### config.mk
export PLATFORM = asap7
export DESIGN_NAME = hc86_tester
export DESIGN_NICKNAME = d
export VERILOG_FILES = /design/src/rtl/hc86_tester_pkg.sv /design/src/rtl/hc86_sync.sv /design/src/rtl/hc86_tester.sv
export SDC_FILE = /design/constraint.sdc
export NUM_CORES = 1
export LEC_CHECK = 0
export BUFFER_PORTS_ARGS = -buffer_cell BUFx2_ASAP7_75t_R
export CELL_PAD_IN_SITES_DETAIL_PLACEMENT = 1
export CELL_PAD_IN_SITES_GLOBAL_PLACEMENT = 2
export CORE_MARGIN = 1.2
export CORE_UTILIZATION = 43
export CORNER = TC
export CTS_BUF_LIST = BUFx8_ASAP7_75t_R
export DETAILED_ROUTE_END_ITERATION = 16
export GPL_ROUTABILITY_DRIVEN = 0
export HOLD_SLACK_MARGIN = 12.0
export PLACE_DENSITY = 0.95
export SYNTH_ARGS = -nofsm -noshare
export SYNTH_HDL_FRONTEND = slang
export SYNTH_SLANG_ARGS = --single-unit
### constraint.sdc
# times in ps, capacitances in fF
create_clock -name clk -period 770 [get_ports clk]
set_clock_uncertainty 20 [all_clocks]
set_input_delay 38.5 -clock clk [delete_from_list [all_inputs] [get_ports clk]]
set_output_delay 38.5 -clock clk [all_outputs]
set_load 0.5 [all_outputs]
### src/rtl/hc86_tester_pkg.sv
// Shared types and constants for the 74HC86 quad-XOR tester: FSM states,
// stimulus table and MISR seed.
package hc86_tester_pkg;

   typedef enum logic [2:0] {
      ST_IDLE,
      ST_APPLY,
      ST_SETTLE,
      ST_SAMPLE,
      ST_DONE
   } state_e;

   localparam int unsigned VEC_COUNT = 4;

   // Bit n holds the a/b value of vector idx n: (0,0) (1,0) (1,1) (0,1).
   localparam logic [VEC_COUNT-1:0] VEC_A = 4'b0110;
   localparam logic [VEC_COUNT-1:0] VEC_B = 4'b1100;

   localparam logic [7:0] MISR_SEED = 8'hFF;

   function automatic logic [4:0] popcount4(input logic [3:0] v);
      return 5'(v[0]) + 5'(v[1]) + 5'(v[2]) + 5'(v[3]);
   endfunction

endpackage

### src/rtl/hc86_sync.sv
// 4-bit two-flop synchronizer bringing the gate outputs into the clk domain.
module hc86_sync (
   input  logic       clk,
   input  logic       rst_n,
   input  logic [3:0] d_i,
   output logic [3:0] q_o
);

   logic [3:0] meta_q;
   logic [3:0] sync_q;

   always_ff @(posedge clk or negedge rst_n) begin
      if (!rst_n) begin
         meta_q <= '0;
         sync_q <= '0;
      end else begin
         meta_q <= d_i;
         sync_q <= meta_q;
      end
   end

   assign q_o = sync_q;

endmodule

### src/rtl/hc86_tester.sv
// Functional tester for a quad 2-input XOR: walks a 4-entry vector table and
// accumulates per-gate mismatches. Define HC86_TESTER_MISR_EN to add the sig MISR.
module hc86_tester
   import hc86_tester_pkg::*;
#(
   parameter int unsigned SETTLE_CYCLES = 4
) (
   input  logic       clk,
   input  logic       rst_n,
   input  logic       start,
   input  logic       abort,
   input  logic [3:0] dut_y,
   output logic [3:0] dut_a,
   output logic [3:0] dut_b,
   output logic       busy,
   output logic       done,
   output logic       pass,
   output logic [3:0] fail_mask,
   output logic [4:0] err_count
`ifdef HC86_TESTER_MISR_EN
   ,
   output logic [7:0] sig
`endif
);

   state_e     state_q;
   logic [1:0] idx_q;
   logic [3:0] cnt_q;
   logic [3:0] a_q, b_q;
   logic       busy_q, done_q, pass_q;
   logic [3:0] fail_mask_q, fail_mask_d;
   logic [4:0] err_q, err_d;
   logic [3:0] y_sync;
   logic [3:0] exp_y;
   logic [3:0] mism;
   logic [1:0] idx_d;

   hc86_sync u_sync (
      .clk  (clk),
      .rst_n(rst_n),
      .d_i  (dut_y),
      .q_o  (y_sync)
   );

   always_comb begin
      exp_y       = {4{VEC_A[idx_q] ^ VEC_B[idx_q]}};
      mism        = y_sync ^ exp_y;
      fail_mask_d = fail_mask_q | mism;
      err_d       = err_q + popcount4(mism);
      idx_d       = idx_q + 2'd1;
   end

   always_ff @(posedge clk or negedge rst_n) begin
      if (!rst_n) begin
         state_q     <= ST_IDLE;
         idx_q       <= '0;
         cnt_q       <= '0;
         a_q         <= '0;
         b_q         <= '0;
         busy_q      <= 1'b0;
         done_q      <= 1'b0;
         pass_q      <= 1'b0;
         fail_mask_q <= '0;
         err_q       <= '0;
      end else begin
         done_q <= 1'b0;
         if (abort && state_q != ST_IDLE) begin
            state_q <= ST_IDLE;
            busy_q  <= 1'b0;
            a_q     <= '0;
            b_q     <= '0;
         end else begin
            case (state_q)
               ST_IDLE: if (start) begin
                  state_q     <= ST_APPLY;
                  busy_q      <= 1'b1;
                  idx_q       <= '0;
                  a_q         <= {4{VEC_A[0]}};
                  b_q         <= {4{VEC_B[0]}};
                  pass_q      <= 1'b0;
                  fail_mask_q <= '0;
                  err_q       <= '0;
               end
               ST_APPLY: begin
                  state_q <= ST_SETTLE;
                  cnt_q   <= 4'(SETTLE_CYCLES - 1);
               end
               ST_SETTLE: begin
                  if (cnt_q == '0) state_q <= ST_SAMPLE;
                  else             cnt_q   <= cnt_q - 4'd1;
               end
               ST_SAMPLE: begin
                  fail_mask_q <= fail_mask_d;
                  err_q       <= err_d;
                  // Vectors are loaded on entry to APPLY so they are stable for the whole settle window.
                  if (idx_q != 2'(VEC_COUNT - 1)) begin
                     state_q <= ST_APPLY;
                     idx_q   <= idx_d;
                     a_q     <= {4{VEC_A[idx_d]}};
                     b_q     <= {4{VEC_B[idx_d]}};
                  end else begin
                     state_q <= ST_DONE;
                     done_q  <= 1'b1;
                     pass_q  <= (fail_mask_d == '0);
                     a_q     <= '0;
                     b_q     <= '0;
                  end
               end
               ST_DONE: begin
                  state_q <= ST_IDLE;
                  busy_q  <= 1'b0;
               end
               default: begin
                  state_q <= ST_IDLE;
                  busy_q  <= 1'b0;
               end
            endcase
         end
      end
   end

`ifdef HC86_TESTER_MISR_EN
   logic [7:0] sig_q;

   always_ff @(posedge clk or negedge rst_n) begin
      if (!rst_n) begin
         sig_q <= MISR_SEED;
      end else if (state_q == ST_IDLE && start) begin
         sig_q <= MISR_SEED;
      end else if (state_q == ST_SAMPLE && !abort) begin
         sig_q <= {sig_q[6:0], sig_q[7] ^ sig_q[5] ^ sig_q[4] ^ sig_q[3]} ^ {4'b0, y_sync};
      end
   end

   assign sig = sig_q;
`endif

   assign dut_a     = a_q;
   assign dut_b     = b_q;
   assign busy      = busy_q;
   assign done      = done_q;
   assign pass      = pass_q;
   assign fail_mask = fail_mask_q;
   assign err_count = err_q;

endmodule

-- Word-level counts from Yosys, hierarchy flattened
Cells that the tools add are included.
- input bits: 8
- register bits after elaboration: 37
- output and inout port bits: 20
- word-level logic and storage cells: 88
- eq/ne operators: 11
- mux-type cells: 37
- reduce and logical (&&, ||, !) cells: 16
- order comparisons: 2
- add/subtract/negate cells: 6
- bitwise logic cells: 4
- operators with widths (operator ; count):
    one-hot mux 4 bit (2 select lines) ; 4
    two-way mux 4 bit ; 6
    two-way mux 3 bit ; 4
    one-hot mux 3 bit (4 select lines) ; 1
    two-way mux 1 bit ; 11
    != test 2 bit, second input constant ; 5
    one-hot mux 5 bit (2 select lines) ; 1
    binary-select mux 1 bit (select 2 bit) ; 4
    logical NOT 4 bit ; 2
    AND reduction 4 bit ; 2
    equality test 3 x 2 -> 1 bit, second input constant ; 2
    < comparator 2 x 3 -> 1 bit, second input constant ; 2
    != test 3 bit, second input constant ; 2
    AND reduction 2 bit ; 3
    AND reduction 3 bit ; 2
    nonzero test 3 bit ; 2
    adder 5 x 4 -> 5 bit ; 1
    two-way mux 5 bit ; 1
    adder 3 x 1 -> 4 bit ; 1
    two-way mux 2 bit ; 2
    OR 4 bit ; 1
    one-hot mux 1 bit (2 select lines) ; 2
    one-hot mux 2 bit (2 select lines) ; 1
    nonzero test 2 bit ; 2
    other kinds (12) ; 12

-- Longest topological paths before layout
Gate-level depths: netlist of run 1.
- depth after elaboration: 9
- mapped depth: 9
- depth with buffers taken out: 8

-- Hierarchy
Synthesis of run 1 repeated with hierarchy kept, for this count alone.
- cells, all modules: 159
- area total of the unflattened synthesis: 23.561 um^2
- modules (own cells, without submodules) (module ; instances ; cells each ; area an instance (um^2) ; seq. area each (um^2)):
    hc86_tester ; 1 ; 142 ; 19.902 ; 8.719
    hc86_sync ; 1 ; 17 ; 3.660 ; 3.033

-- Worst setup path before layout of run 1
No wires, ideal clock.
- path type: register -> register
- from: register idx_q[0]
- to: register err_q[4] (netlist: err_count[4])
- path slack: 350.8 ps
- data required time: 726.7 ps
- path buffers: 1
- library setup time: 23.3 ps
- data arrival time: 375.9 ps
- stages on the path, launching flop included: 10
- period minus slack after synthesis: 419.2 ps
- cells stage by stage: DFFASRHQNx1 BUFx2 XOR2x2 FAx1 INVx1 FAx1 MAJx2 OR5x1 OR3x1 AOI21x1
- cells in the longest elaborated chain, start to end: 9
- elaborated cells between the ends (all ways): 11
- classes of those cells: 4 x add/sub; 5 x mux; 2 x bitwise
- ends and longest elaborated chain (what ; RTL line ; RTL):
    start, declared ; hc86_tester.sv:27 ; logic [1:0] idx_q;
    start signal, assigned ; hc86_tester.sv:98 ; idx_q <= idx_d;
    binary-select mux 1 bit (select 2 bit) ; hc86_tester.sv:46 ; exp_y = {4{VEC_A[idx_q] ^ VEC_B[idx_q]}};
    two-way mux 1 bit (not written as such) ; hc86_tester.sv:46 ;
    XOR 1 bit (*) ; hc86_tester.sv:46 ;
    XOR 4 bit (*) ; hc86_tester.sv:47 ; mism = y_sync ^ exp_y;
    adder 1 x 1 -> 2 bit ; hc86_tester_pkg.sv:22 ; return 5'(v[0]) + 5'(v[1]) + 5'(v[2]) + 5'(v[3]);
    adder 2 x 1 -> 3 bit ; hc86_tester_pkg.sv:22 ;
    adder 3 x 1 -> 4 bit (*) ; hc86_tester_pkg.sv:22 ;
    adder 5 x 4 -> 5 bit (*) ; hc86_tester.sv:49 ; err_d = err_q + popcount4(mism);
    one-hot mux 5 bit (2 select lines) (*) ; hc86_tester.sv:73 ; case (state_q)
    end signal, assigned ; hc86_tester.sv:94 ; err_q <= err_d;
    end, declared ; hc86_tester.sv:32 ; logic [4:0] err_q, err_d;
Every way passes the cells marked *; elsewhere a longest branch is shown, timed or not. The select of a mux whose other input is x is not followed.
A chain may end at the register's enable or synchronous reset.

-- Worst setup path after layout of run 1
Ends and elaborated chain as after synthesis.

==> results of run 1 <==
worst paths after layout:
check / start / endpoint / slack (ps) / depth (start not counted)
max in group asynchronous: rst_n / err_count[3] / 634 / 4
hold reg to reg: u_sync.meta_q[0] / u_sync.q_o[0] / 27 / 1
setup reg to reg: idx_q[0] / err_count[4] / 328 / 8
setup / recovery: idx_q[0] / err_count[4] / 328 / 8
min in group asynchronous: rst_n / dut_a[2] / 23 / 3
hold / removal: abort / pass / 15 / 3
flip-flops by register name, indices dropped and copies added, names as in the netlist, 2 cells and up:
name           count
idx_q              2
state_q            3
u_sync.meta_q      4
u_sync.q_o         4
err_count          5
fail_mask          4
cnt_q              4
placed cells by master (no fill, tap or decap), types with 2 or more instances in the layout:
master / count
OR4x1: 5
AOI21x1: 6
AND4x2: 2
INVx2: 3
FAx1: 3
OAI22x1: 2
INVx1: 29
OAI21x1: 3
AO22x1: 2
TIEHIx1: 31
AO21x1: 12
BUFx8: 6
BUFx2: 42
XOR2x2: 5
AND2x2: 9
OA21x2: 4
NOR2x1: 3
OR3x1: 5
AND3x1: 5
AND4x1: 2
DFFASRHQNx1: 31
NAND2x1: 3
worst max-delay path: stages (launching register included):
cell         delay (ps)
DFFASRHQNx1          91
XOR2x2               48
FAx1                 65
INVx1                20
FAx1                 33
MAJx2                36
OR5x1                60
OR3x1                37
AOI21x1              13
final cells by class:
cell class	count	area [um^2]	area share (%)
Sequential cell	31	11.8	39.9
Tie cell	31	1.36	4.61
Inverter	32	1.49	5.05
Tap cell	52	1.52	5.15
Multi-Input combinational cell	81	9.08	30.9
Clock inverter	2	0.131	0.446
Timing Repair Buffer	42	3.06	10.4
Clock buffer	6	1.05	3.57
cells by family after synthesis:
| kind of cell | share of synthesized area [%] |
|---|---|
| buffers and inverters | 10.5 |
| xor gates and xnor gates | 4.87 |
| other | 0.188 |
| DFF | 50.4 |
| AOI/OAI and AO/OA | 16.1 |
| adders and majority gates | 3.19 |
| and+or+nand+nor | 14.8 |
power by group through the flow:
stage               clock [mW]  sequential (mW)  combinational [mW]
finish                  0.0444           0.0660              0.0971
detailed placement           0           0.0671              0.0967
global route            0.0465           0.0673               0.103
CTS                     0.0449           0.0663              0.0984
global placement             0           0.0667              0.0948
floorplan                    0           0.0601              0.0917
through the flow:
| step | setup slack, ps | instances | power (mW) | instance area [um^2] | hold WS, ps |
|---|---|---|---|---|---|
| floorplan | 351 | 186 | 0.152 | 24.6 | -2.66 |
| global placement | 334 | 254 | 0.161 | 27.2 | 23.9 |
| detailed placement | 322 | 254 | 0.164 | 27.2 | 24.0 |
| CTS | 325 | 277 | 0.210 | 29.4 | 14.9 |
| global route | 311 | 277 | 0.217 | 29.4 | 15.1 |
| finish | 328 | 277 | 0.207 | 29.4 | 14.8 |
metal layers:
| layer | vias to the layer above | wire, um | track usage (%) |
|---|---|---|---|
| M7 | - | 0 | 0 |
| M6 | 0 | 0 | 0 |
| M5 | 0 | 20 | 2.35 |
| M4 | 19 | 27 | 2.22 |
| M3 | 68 | 224 | 12.6 |
| M2 | 842 | 162 | 11.8 |
| M1 | 595 | - | - |
what timing repair did:
| action | in CTS | in global routing |
|---|---|---|
| hold buffers | 15 | 0 |
| gates resized for setup | 0 | 0 |
| setup endpoints to repair | 0 | 0 |
| hold endpoints to repair | 35 | 0 |
| setup buffers | 0 | 0 |
==> impl_metrics.ini, run 1 <==
[worst_setup_path]
critPathRequiredTime_ps = 778
cp-start-kind = register
crit_type = register to register
arrival_ps = 450
critPathCaptureType = register
crit_fanout = 8

[yosys]
synth_cells = 156
synth_top_area_cell = DFFASRHQNx1
netlist_area_um2 = 23.3
syn_area_per_cell_um2 = 0.150
ys_warn_count = 1
ys.flop_type = DFFASRHQNx1
ys_seq_area_share_pct = 50.4
ys_ff_latch = 31
yosysMostFrequentCell = DFFASRHQNx1
synth_area_leaders = DFFASRHQNx1 50%, INVx1 5.4%, AO21x1 4.5%, XOR2x2 3.4%, AND2x2 3.4%
netlist.area_leader.share_pct = 50.4
synth_cell_types = 34
synth_common_cells = 31 x DFFASRHQNx1, 29 x INVx1, 12 x AO21x1
async_flop_share_pct = 100

[floorplanning]
num_io_pins = 28
die_h_um = 9.77
rows = 26
start_util_pct = 45.6
die_w_um = 9.77
die_area_um2 = 95.4
design.core.area_um2 = 51.2

[clock_tree]
cts_made_buffers = 5
cts_tree = built
clkLatencyLatePin_ps = 47
clkTransAtPathRegs_ps = 14
clk_path_buf_depth = 2
cts_sinks = 31
clockRootBuffer = BUFx8
cts-htree-levels = 2

[cells_and_area]
syn2layout_area_growth_pct = 26.2
nets = 235
n_fill_cell = 370
finalCoreUtilization_pct = 57.5
drive_gt1_share_pct = 36.0
diodes = 0

[power]
power.leakage_nw = 20.1
power_switching_mw = 0.0801
combPwrFrac_pct = 46.8
cellPowerDensity_nw_per_um2 = 7050
swShare_pct = 38.6
ir_worst_vdd_mv = 1.40
seq_power_share_pct = 31.8
p_int_mw = 0.127
p_clk_share_pct = 21.4

[route]
drt_iter0_markers = 27
routed_wl_um = 433
avgRoutedWirePerCell_um = 1.56
vias = 1524
via_per_inst = 5.50
dr.pass1.iters = 2
antenna_left = 0
drc = 0

[grt]
grt_usage_pct = 5.95
grt_pass1_wl_um = 739
grt_max_degree = 27
grt_pass1_vias = 1557
overflow = 0

[timing]
setup_violations = 0
drv_slew = 0
relSlewSlack_pct = 63.3
finalHoldViolCount = 0
rsz0062_at_grt = no
fin_crit_sh_pct = 57.4
fmax_mhz = 2260
setup_tns_ps = 0
period_needed_ps = 442
tightest_slew_ps = 117

[worst_hold_path]
hold_class = primary input to register

[placement]
portBuffers = 27
place_hpwl_um = 318

[status]
status = completed

[job]
maxCapViolations = 0
Note: power is estimated with default switching activity, not from simulation.
==> run 2: changes to the inputs <==
- CORE_UTILIZATION: 43 -> 36
- PLACE_DENSITY: 0.95 -> 0.86
- clock period: 770 -> 360 ps (I/O delays scaled with it)
==> impl_metrics.ini, run 2 (synthesis gave the netlist of run 1 again) <==
[placement]
dpl_worst_slack_ps = -38.6
portBuffers = 27
place_hpwl_um = 315

[worst_setup_path]
critPathMostFrequentCell = FAx1
cp.depth = 8
slowest_delay_ps = 71
critPathTopFamily = adder cells
ff2ff_path_depth = 8
critPathRequiredTime_ps = 369
path_cells = XOR2x2 > FAx1 > INVx1 > FAx1 > MAJx2 > OR5x1 > OR3x1 > AOI21x1
cp-start-kind = register
setup.worst_path.start = idx_q[0]
arrival_ps = 389
critPathSlowestCell = DFFASRHQNx1
crit_type = register to register
crit_fanout = 3
critPathCaptureType = register
path_buf_inv = 1
r2r-start = idx_q[0]

[clock_tree]
clk_path_buf_depth = 2
cts_tree = built
cts-htree-levels = 2
cts_made_buffers = 5
cts-resized-gates = 0
clkTransAtPathRegs_ps = 15
clockRootBuffer = BUFx8
cts_sinks = 31
clkLatencyLatePin_ps = 47

[timing]
setup_tns_ps = -32.3
fmax_mhz = 2630
drv_slew = 0
tightest_slew_ps = 133
holdWs_ps = 12.5
rsz0062_at_grt = yes
setup_violations = 3
finalHoldViolCount = 0
period_needed_ps = 380
fin_crit_sh_pct = 106
fin_ws_ps = -20.0
relSlewSlack_pct = 58.3

[power]
p_clk_share_pct = 20.5
seq_power_share_pct = 29.1
p_int_mw = 0.289
combPwrFrac_pct = 50.4
swShare_pct = 38.1
ir_worst_vdd_mv = 2.79
power.leakage_nw = 21.6
cellPowerDensity_nw_per_um2 = 15200
power_switching_mw = 0.178

[route]
avgRoutedWirePerCell_um = 1.44
vias = 1614
drt_iter0_markers = 24
routed_wl_um = 428
dr.pass1.iters = 2
drc = 0
via_per_inst = 5.43
antenna_left = 0

[status]
failed_checks = negative setup slack
status = finished, violations left

[grt]
grt_pass1_wl_um = 725
overflow = 0
grt_usage_pct = 5.22
grt_max_degree = 32
grt_pass1_vias = 1589

[job]
maxCapViolations = 0

[floorplanning]
die_w_um = 10.4
start_util_pct = 37.3
die_area_um2 = 109
rows = 29
num_io_pins = 28
design.core.area_um2 = 62.6
die_h_um = 10.4

[cells_and_area]
syn2layout_area_growth_pct = 31.7
final_common_cell = BUFx2
diodes = 0
final_cell_mix = 49 x BUFx2, 31 x DFFASRHQNx1, 31 x TIEHIx1, 29 x INVx1, 12 x AO21x1
n_fill_cell = 430
largest_reg_flops = 5
area.sequential_um2 = 11.8
multi_input_area_um2 = 9.08
nets = 249
drive_gt1_share_pct = 39.7
finalCoreUtilization_pct = 49.1

[worst_hold_path]
worstHoldStart = abort
hold_class = primary input to register
hold_depth = 4
==> run 2: per-layer routing <==
layer  vias to the layer above  track usage, %  wire, um
M1                         623               -         -
M7                           -               0         0
M6                           0               0         0
M2                         913            11.3       178
M3                          61            10.3       210
M5                           0            2.20        16
M4                          17            1.68        23
==> run 2: timing repair <==
item,CTS,global route
endpoints found under the hold margin,41,0
setup buffers,1,0
endpoints found under the setup margin,4,4
hold buffers,22,0
pin swaps,2,1
==> run 2: tightest hold or removal path: stages <==
cell and delay, ps:
BUFx2 13, BUFx2 21, OR3x1 27, INVx2 13
==> run 2: final timing paths <==
check	slack, ps	to
min	13	state_q[1]
min in group asynchronous	20	fail_mask[1]
max	-20	err_count[4]
min reg2reg	27	u_sync.q_o[3]
max reg2reg	-20	err_count[4]
max in group asynchronous	272	state_q[1]
==> run 2: per-stage QoR <==
step,power (mW),cells,cell area (um^2)
3_3_place_gp,0.362,266,27.9
6_report,0.467,297,30.7
5_1_grt,0.489,297,30.7
2_1_floorplan,0.327,186,24.7
3_5_place_dp,0.366,266,27.9
4_1_cts,0.470,297,30.7
==> run 2: power groups by stage <==
stage	sequential (mW)	combinational, mW	clock, mW
floorplan	0.129	0.198	0
global placement	0.137	0.225	0
detailed placement	0.138	0.229	0
CTS	0.136	0.237	0.0972
global route	0.138	0.249	0.101
finish	0.136	0.235	0.0959
==> run 2: area by class of cell <==
cell class	instances	area share [%]
Clock buffer	6	3.42
Clock inverter	2	0.427
Inverter	32	4.84
Multi-Input combinational cell	81	29.6
Sequential cell	31	38.2
Tap cell	58	5.50
Tie cell	31	4.41
Timing Repair Buffer	56	13.6
==> run 3: changes to the inputs <==
- CTS_CLUSTER_SIZE: unset -> 14
- PLACE_DENSITY: 0.86 -> 0.87
- SYNTH_HIERARCHICAL: unset -> 1
- SYNTH_MINIMUM_KEEP_SIZE: unset -> 0
==> impl_metrics.ini, run 3 <==
[clock_tree]
cts_made_buffers = 5
cts-htree-levels = 2
clkTransAtPathRegs_ps = 15
clkLatencyLatePin_ps = 47
cts_sinks = 31
cts_tree = built
clk_path_buf_depth = 2
clockRootBuffer = BUFx8

[worst_setup_path]
critPathCaptureType = register
crit_fanout = 3
cp-start-kind = register
critPathRequiredTime_ps = 371
crit_type = register to register
arrival_ps = 388

[yosys]
async_flop_share_pct = 100
syn_area_per_cell_um2 = 0.148
netlist_area_um2 = 23.6
synth_cells = 159
ys_seq_area_share_pct = 49.9
synth_area_leaders = DFFASRHQNx1 50%, INVx1 4.6%, AND2x2 4.1%, AO21x1 3.7%, OAI21x1 3.0%
synth_top_area_cell = DFFASRHQNx1
synth_common_cells = 31 x DFFASRHQNx1, 25 x INVx1, 11 x AND2x2
ys_ff_latch = 31
ys_warn_count = 33
yosysMostFrequentCell = DFFASRHQNx1
netlist.area_leader.share_pct = 49.9
synth_cell_types = 34
ys.flop_type = DFFASRHQNx1

[timing]
period_needed_ps = 377
finalHoldViolCount = 0
fmax_mhz = 2650
tightest_slew_ps = 138
relSlewSlack_pct = 57.0
fin_crit_sh_pct = 105
setup_violations = 2
drv_slew = 0
fin_ws_ps = -17.4
rsz0062_at_grt = yes

[cells_and_area]
final_common_cell = BUFx2
drive_gt1_share_pct = 42.8
stdcell_count = 301
largest_reg_flops = 5
syn2layout_area_growth_pct = 31.7
final_cell_mix = 49 x BUFx2, 31 x DFFASRHQNx1, 31 x TIEHIx1, 24 x INVx1, 11 x AND2x2
diodes = 0
nets = 253

[route]
drc = 0
antenna_left = 0
via_per_inst = 5.30
avgRoutedWirePerCell_um = 1.41
dr.pass1.iters = 2
vias = 1595
drt_iter0_markers = 25
routed_wl_um = 424

[grt]
overflow = 0
grt_pass1_vias = 1591
grt_max_degree = 32
grt_usage_pct = 5.12
grt_pass1_wl_um = 723

[power]
ir_worst_vdd_mv = 2.98
power.leakage_nw = 22.5
cellPowerDensity_nw_per_um2 = 11800
total_power_mw = 0.366

[status]
status = finished, violations left
failed_checks = negative setup slack

[placement]
place_hpwl_um = 310
portBuffers = 27
post-place-cells = 269

[floorplanning]
start_util_pct = 37.4
die_area_um2 = 110
rows = 29
num_io_pins = 28
die_w_um = 10.5
die_h_um = 10.5
design.core.area_um2 = 63.0

[job]
maxCapViolations = 0

[worst_hold_path]
hold_class = primary input to register
run 3: cell types whose count changed after synthesis, moves of 2 or more:
cell | previous run | this run
XNOR2x1 | 1 | 4
XOR2x2 | 5 | 2
OR4x1 | 5 | 0
INVx1 | 29 | 25
AO21x1 | 12 | 10
AOI21x1 | 6 | 3
AND2x2 | 9 | 11
OAI21x1 | 3 | 6
INVx3 | 0 | 9
run 3: layer usage:
layer	global-route usage (%)	up-vias	routed length, um
M4	1.72	16	24
M3	10.4	54	217
M1	-	619	-
M5	2.01	0	17
M2	10.9	906	165
M6	0	0	0
M7	0	-	0
run 3: layout make-up:
cell class	count	area, um^2
Inverter	36	1.88
Sequential cell	31	11.8
Clock inverter	2	0.131
Tie cell	31	1.36
Clock buffer	6	1.05
Fill cell	438	32.0
Timing Repair Buffer	58	4.36
Multi-Input combinational cell	79	8.82
Tap cell	58	1.69
run 3: kinds of logic (layout without fill, tap and decap cells):
| family | count (synthesis) | count (layout) | share of synthesized area (%) |
|---|---|---|---|
| buffers and inverters | 47 | 102 | 12.3 |
| DFF | 31 | 31 | 49.9 |
| xor gates and xnor gates | 7 | 7 | 5.01 |
| other | 2 | 31 | 0.371 |
| AOI/OAI and AO/OA | 32 | 32 | 15.0 |
| and+or+nand+nor | 36 | 36 | 14.2 |
| adders and majority gates | 4 | 4 | 3.16 |
run 3: worst paths after layout:
path	cells past startpoint	to	slack, ps	startpoint
max	9	err_count[4]	-17	idx_q[0]
min	4	state_q[0]	14	abort
max reg2reg	9	err_count[4]	-17	idx_q[0]
min reg2reg	1	u_sync/q_o[2]	31	u_sync/meta_q[2]
max in group asynchronous	4	dut_a[2]	270	rst_n
min in group asynchronous	4	u_sync/meta_q[1]	17	rst_n
run 3: metrics by stage:
step | instance area (um^2) | hold slack (ps) | utilization, % | TNS (ps) | setup WS (ps)
floorplan | 24.8 | -23.2 | - | -71.6 | -40.4
global placement | 28.1 | 3.40 | 44.6 | -29.3 | -19.4
detailed placement | 28.1 | 3.48 | 44.6 | -44.8 | -25.7
CTS | 31.0 | 13.8 | 49.1 | -28.7 | -18.1
global route | 31.0 | 16.8 | 49.3 | -74.4 | -31.5
finish | 31.0 | 14.1 | 49.3 | -27.5 | -17.4
run 3: repair_timing:
item,in CTS,in global routing
gates resized for setup,0,0
hold buffers,22,0
setup buffers,2,2
pin swaps,4,3
endpoints found under the hold margin,40,0
setup endpoints to repair,4,4
run 3: critical path: stages (launching register included):
cell and delay [ps]:
DFFASRHQNx1 67, XOR2x2 42, INVx2 11, FAx1 49, INVx1 18, FAx1 24
MAJx2 34, OR5x1 51, OAI21x1 17, AND3x2 29
run 3: where the power goes:
| group | total (mW) | switching, mW | internal, mW |
|---|---|---|---|
| Sequential | 0.118 | 0.0211 | 0.0974 |
| Clock | 0.0956 | 0.0375 | 0.0581 |
| Combinational | 0.152 | 0.0742 | 0.0774 |
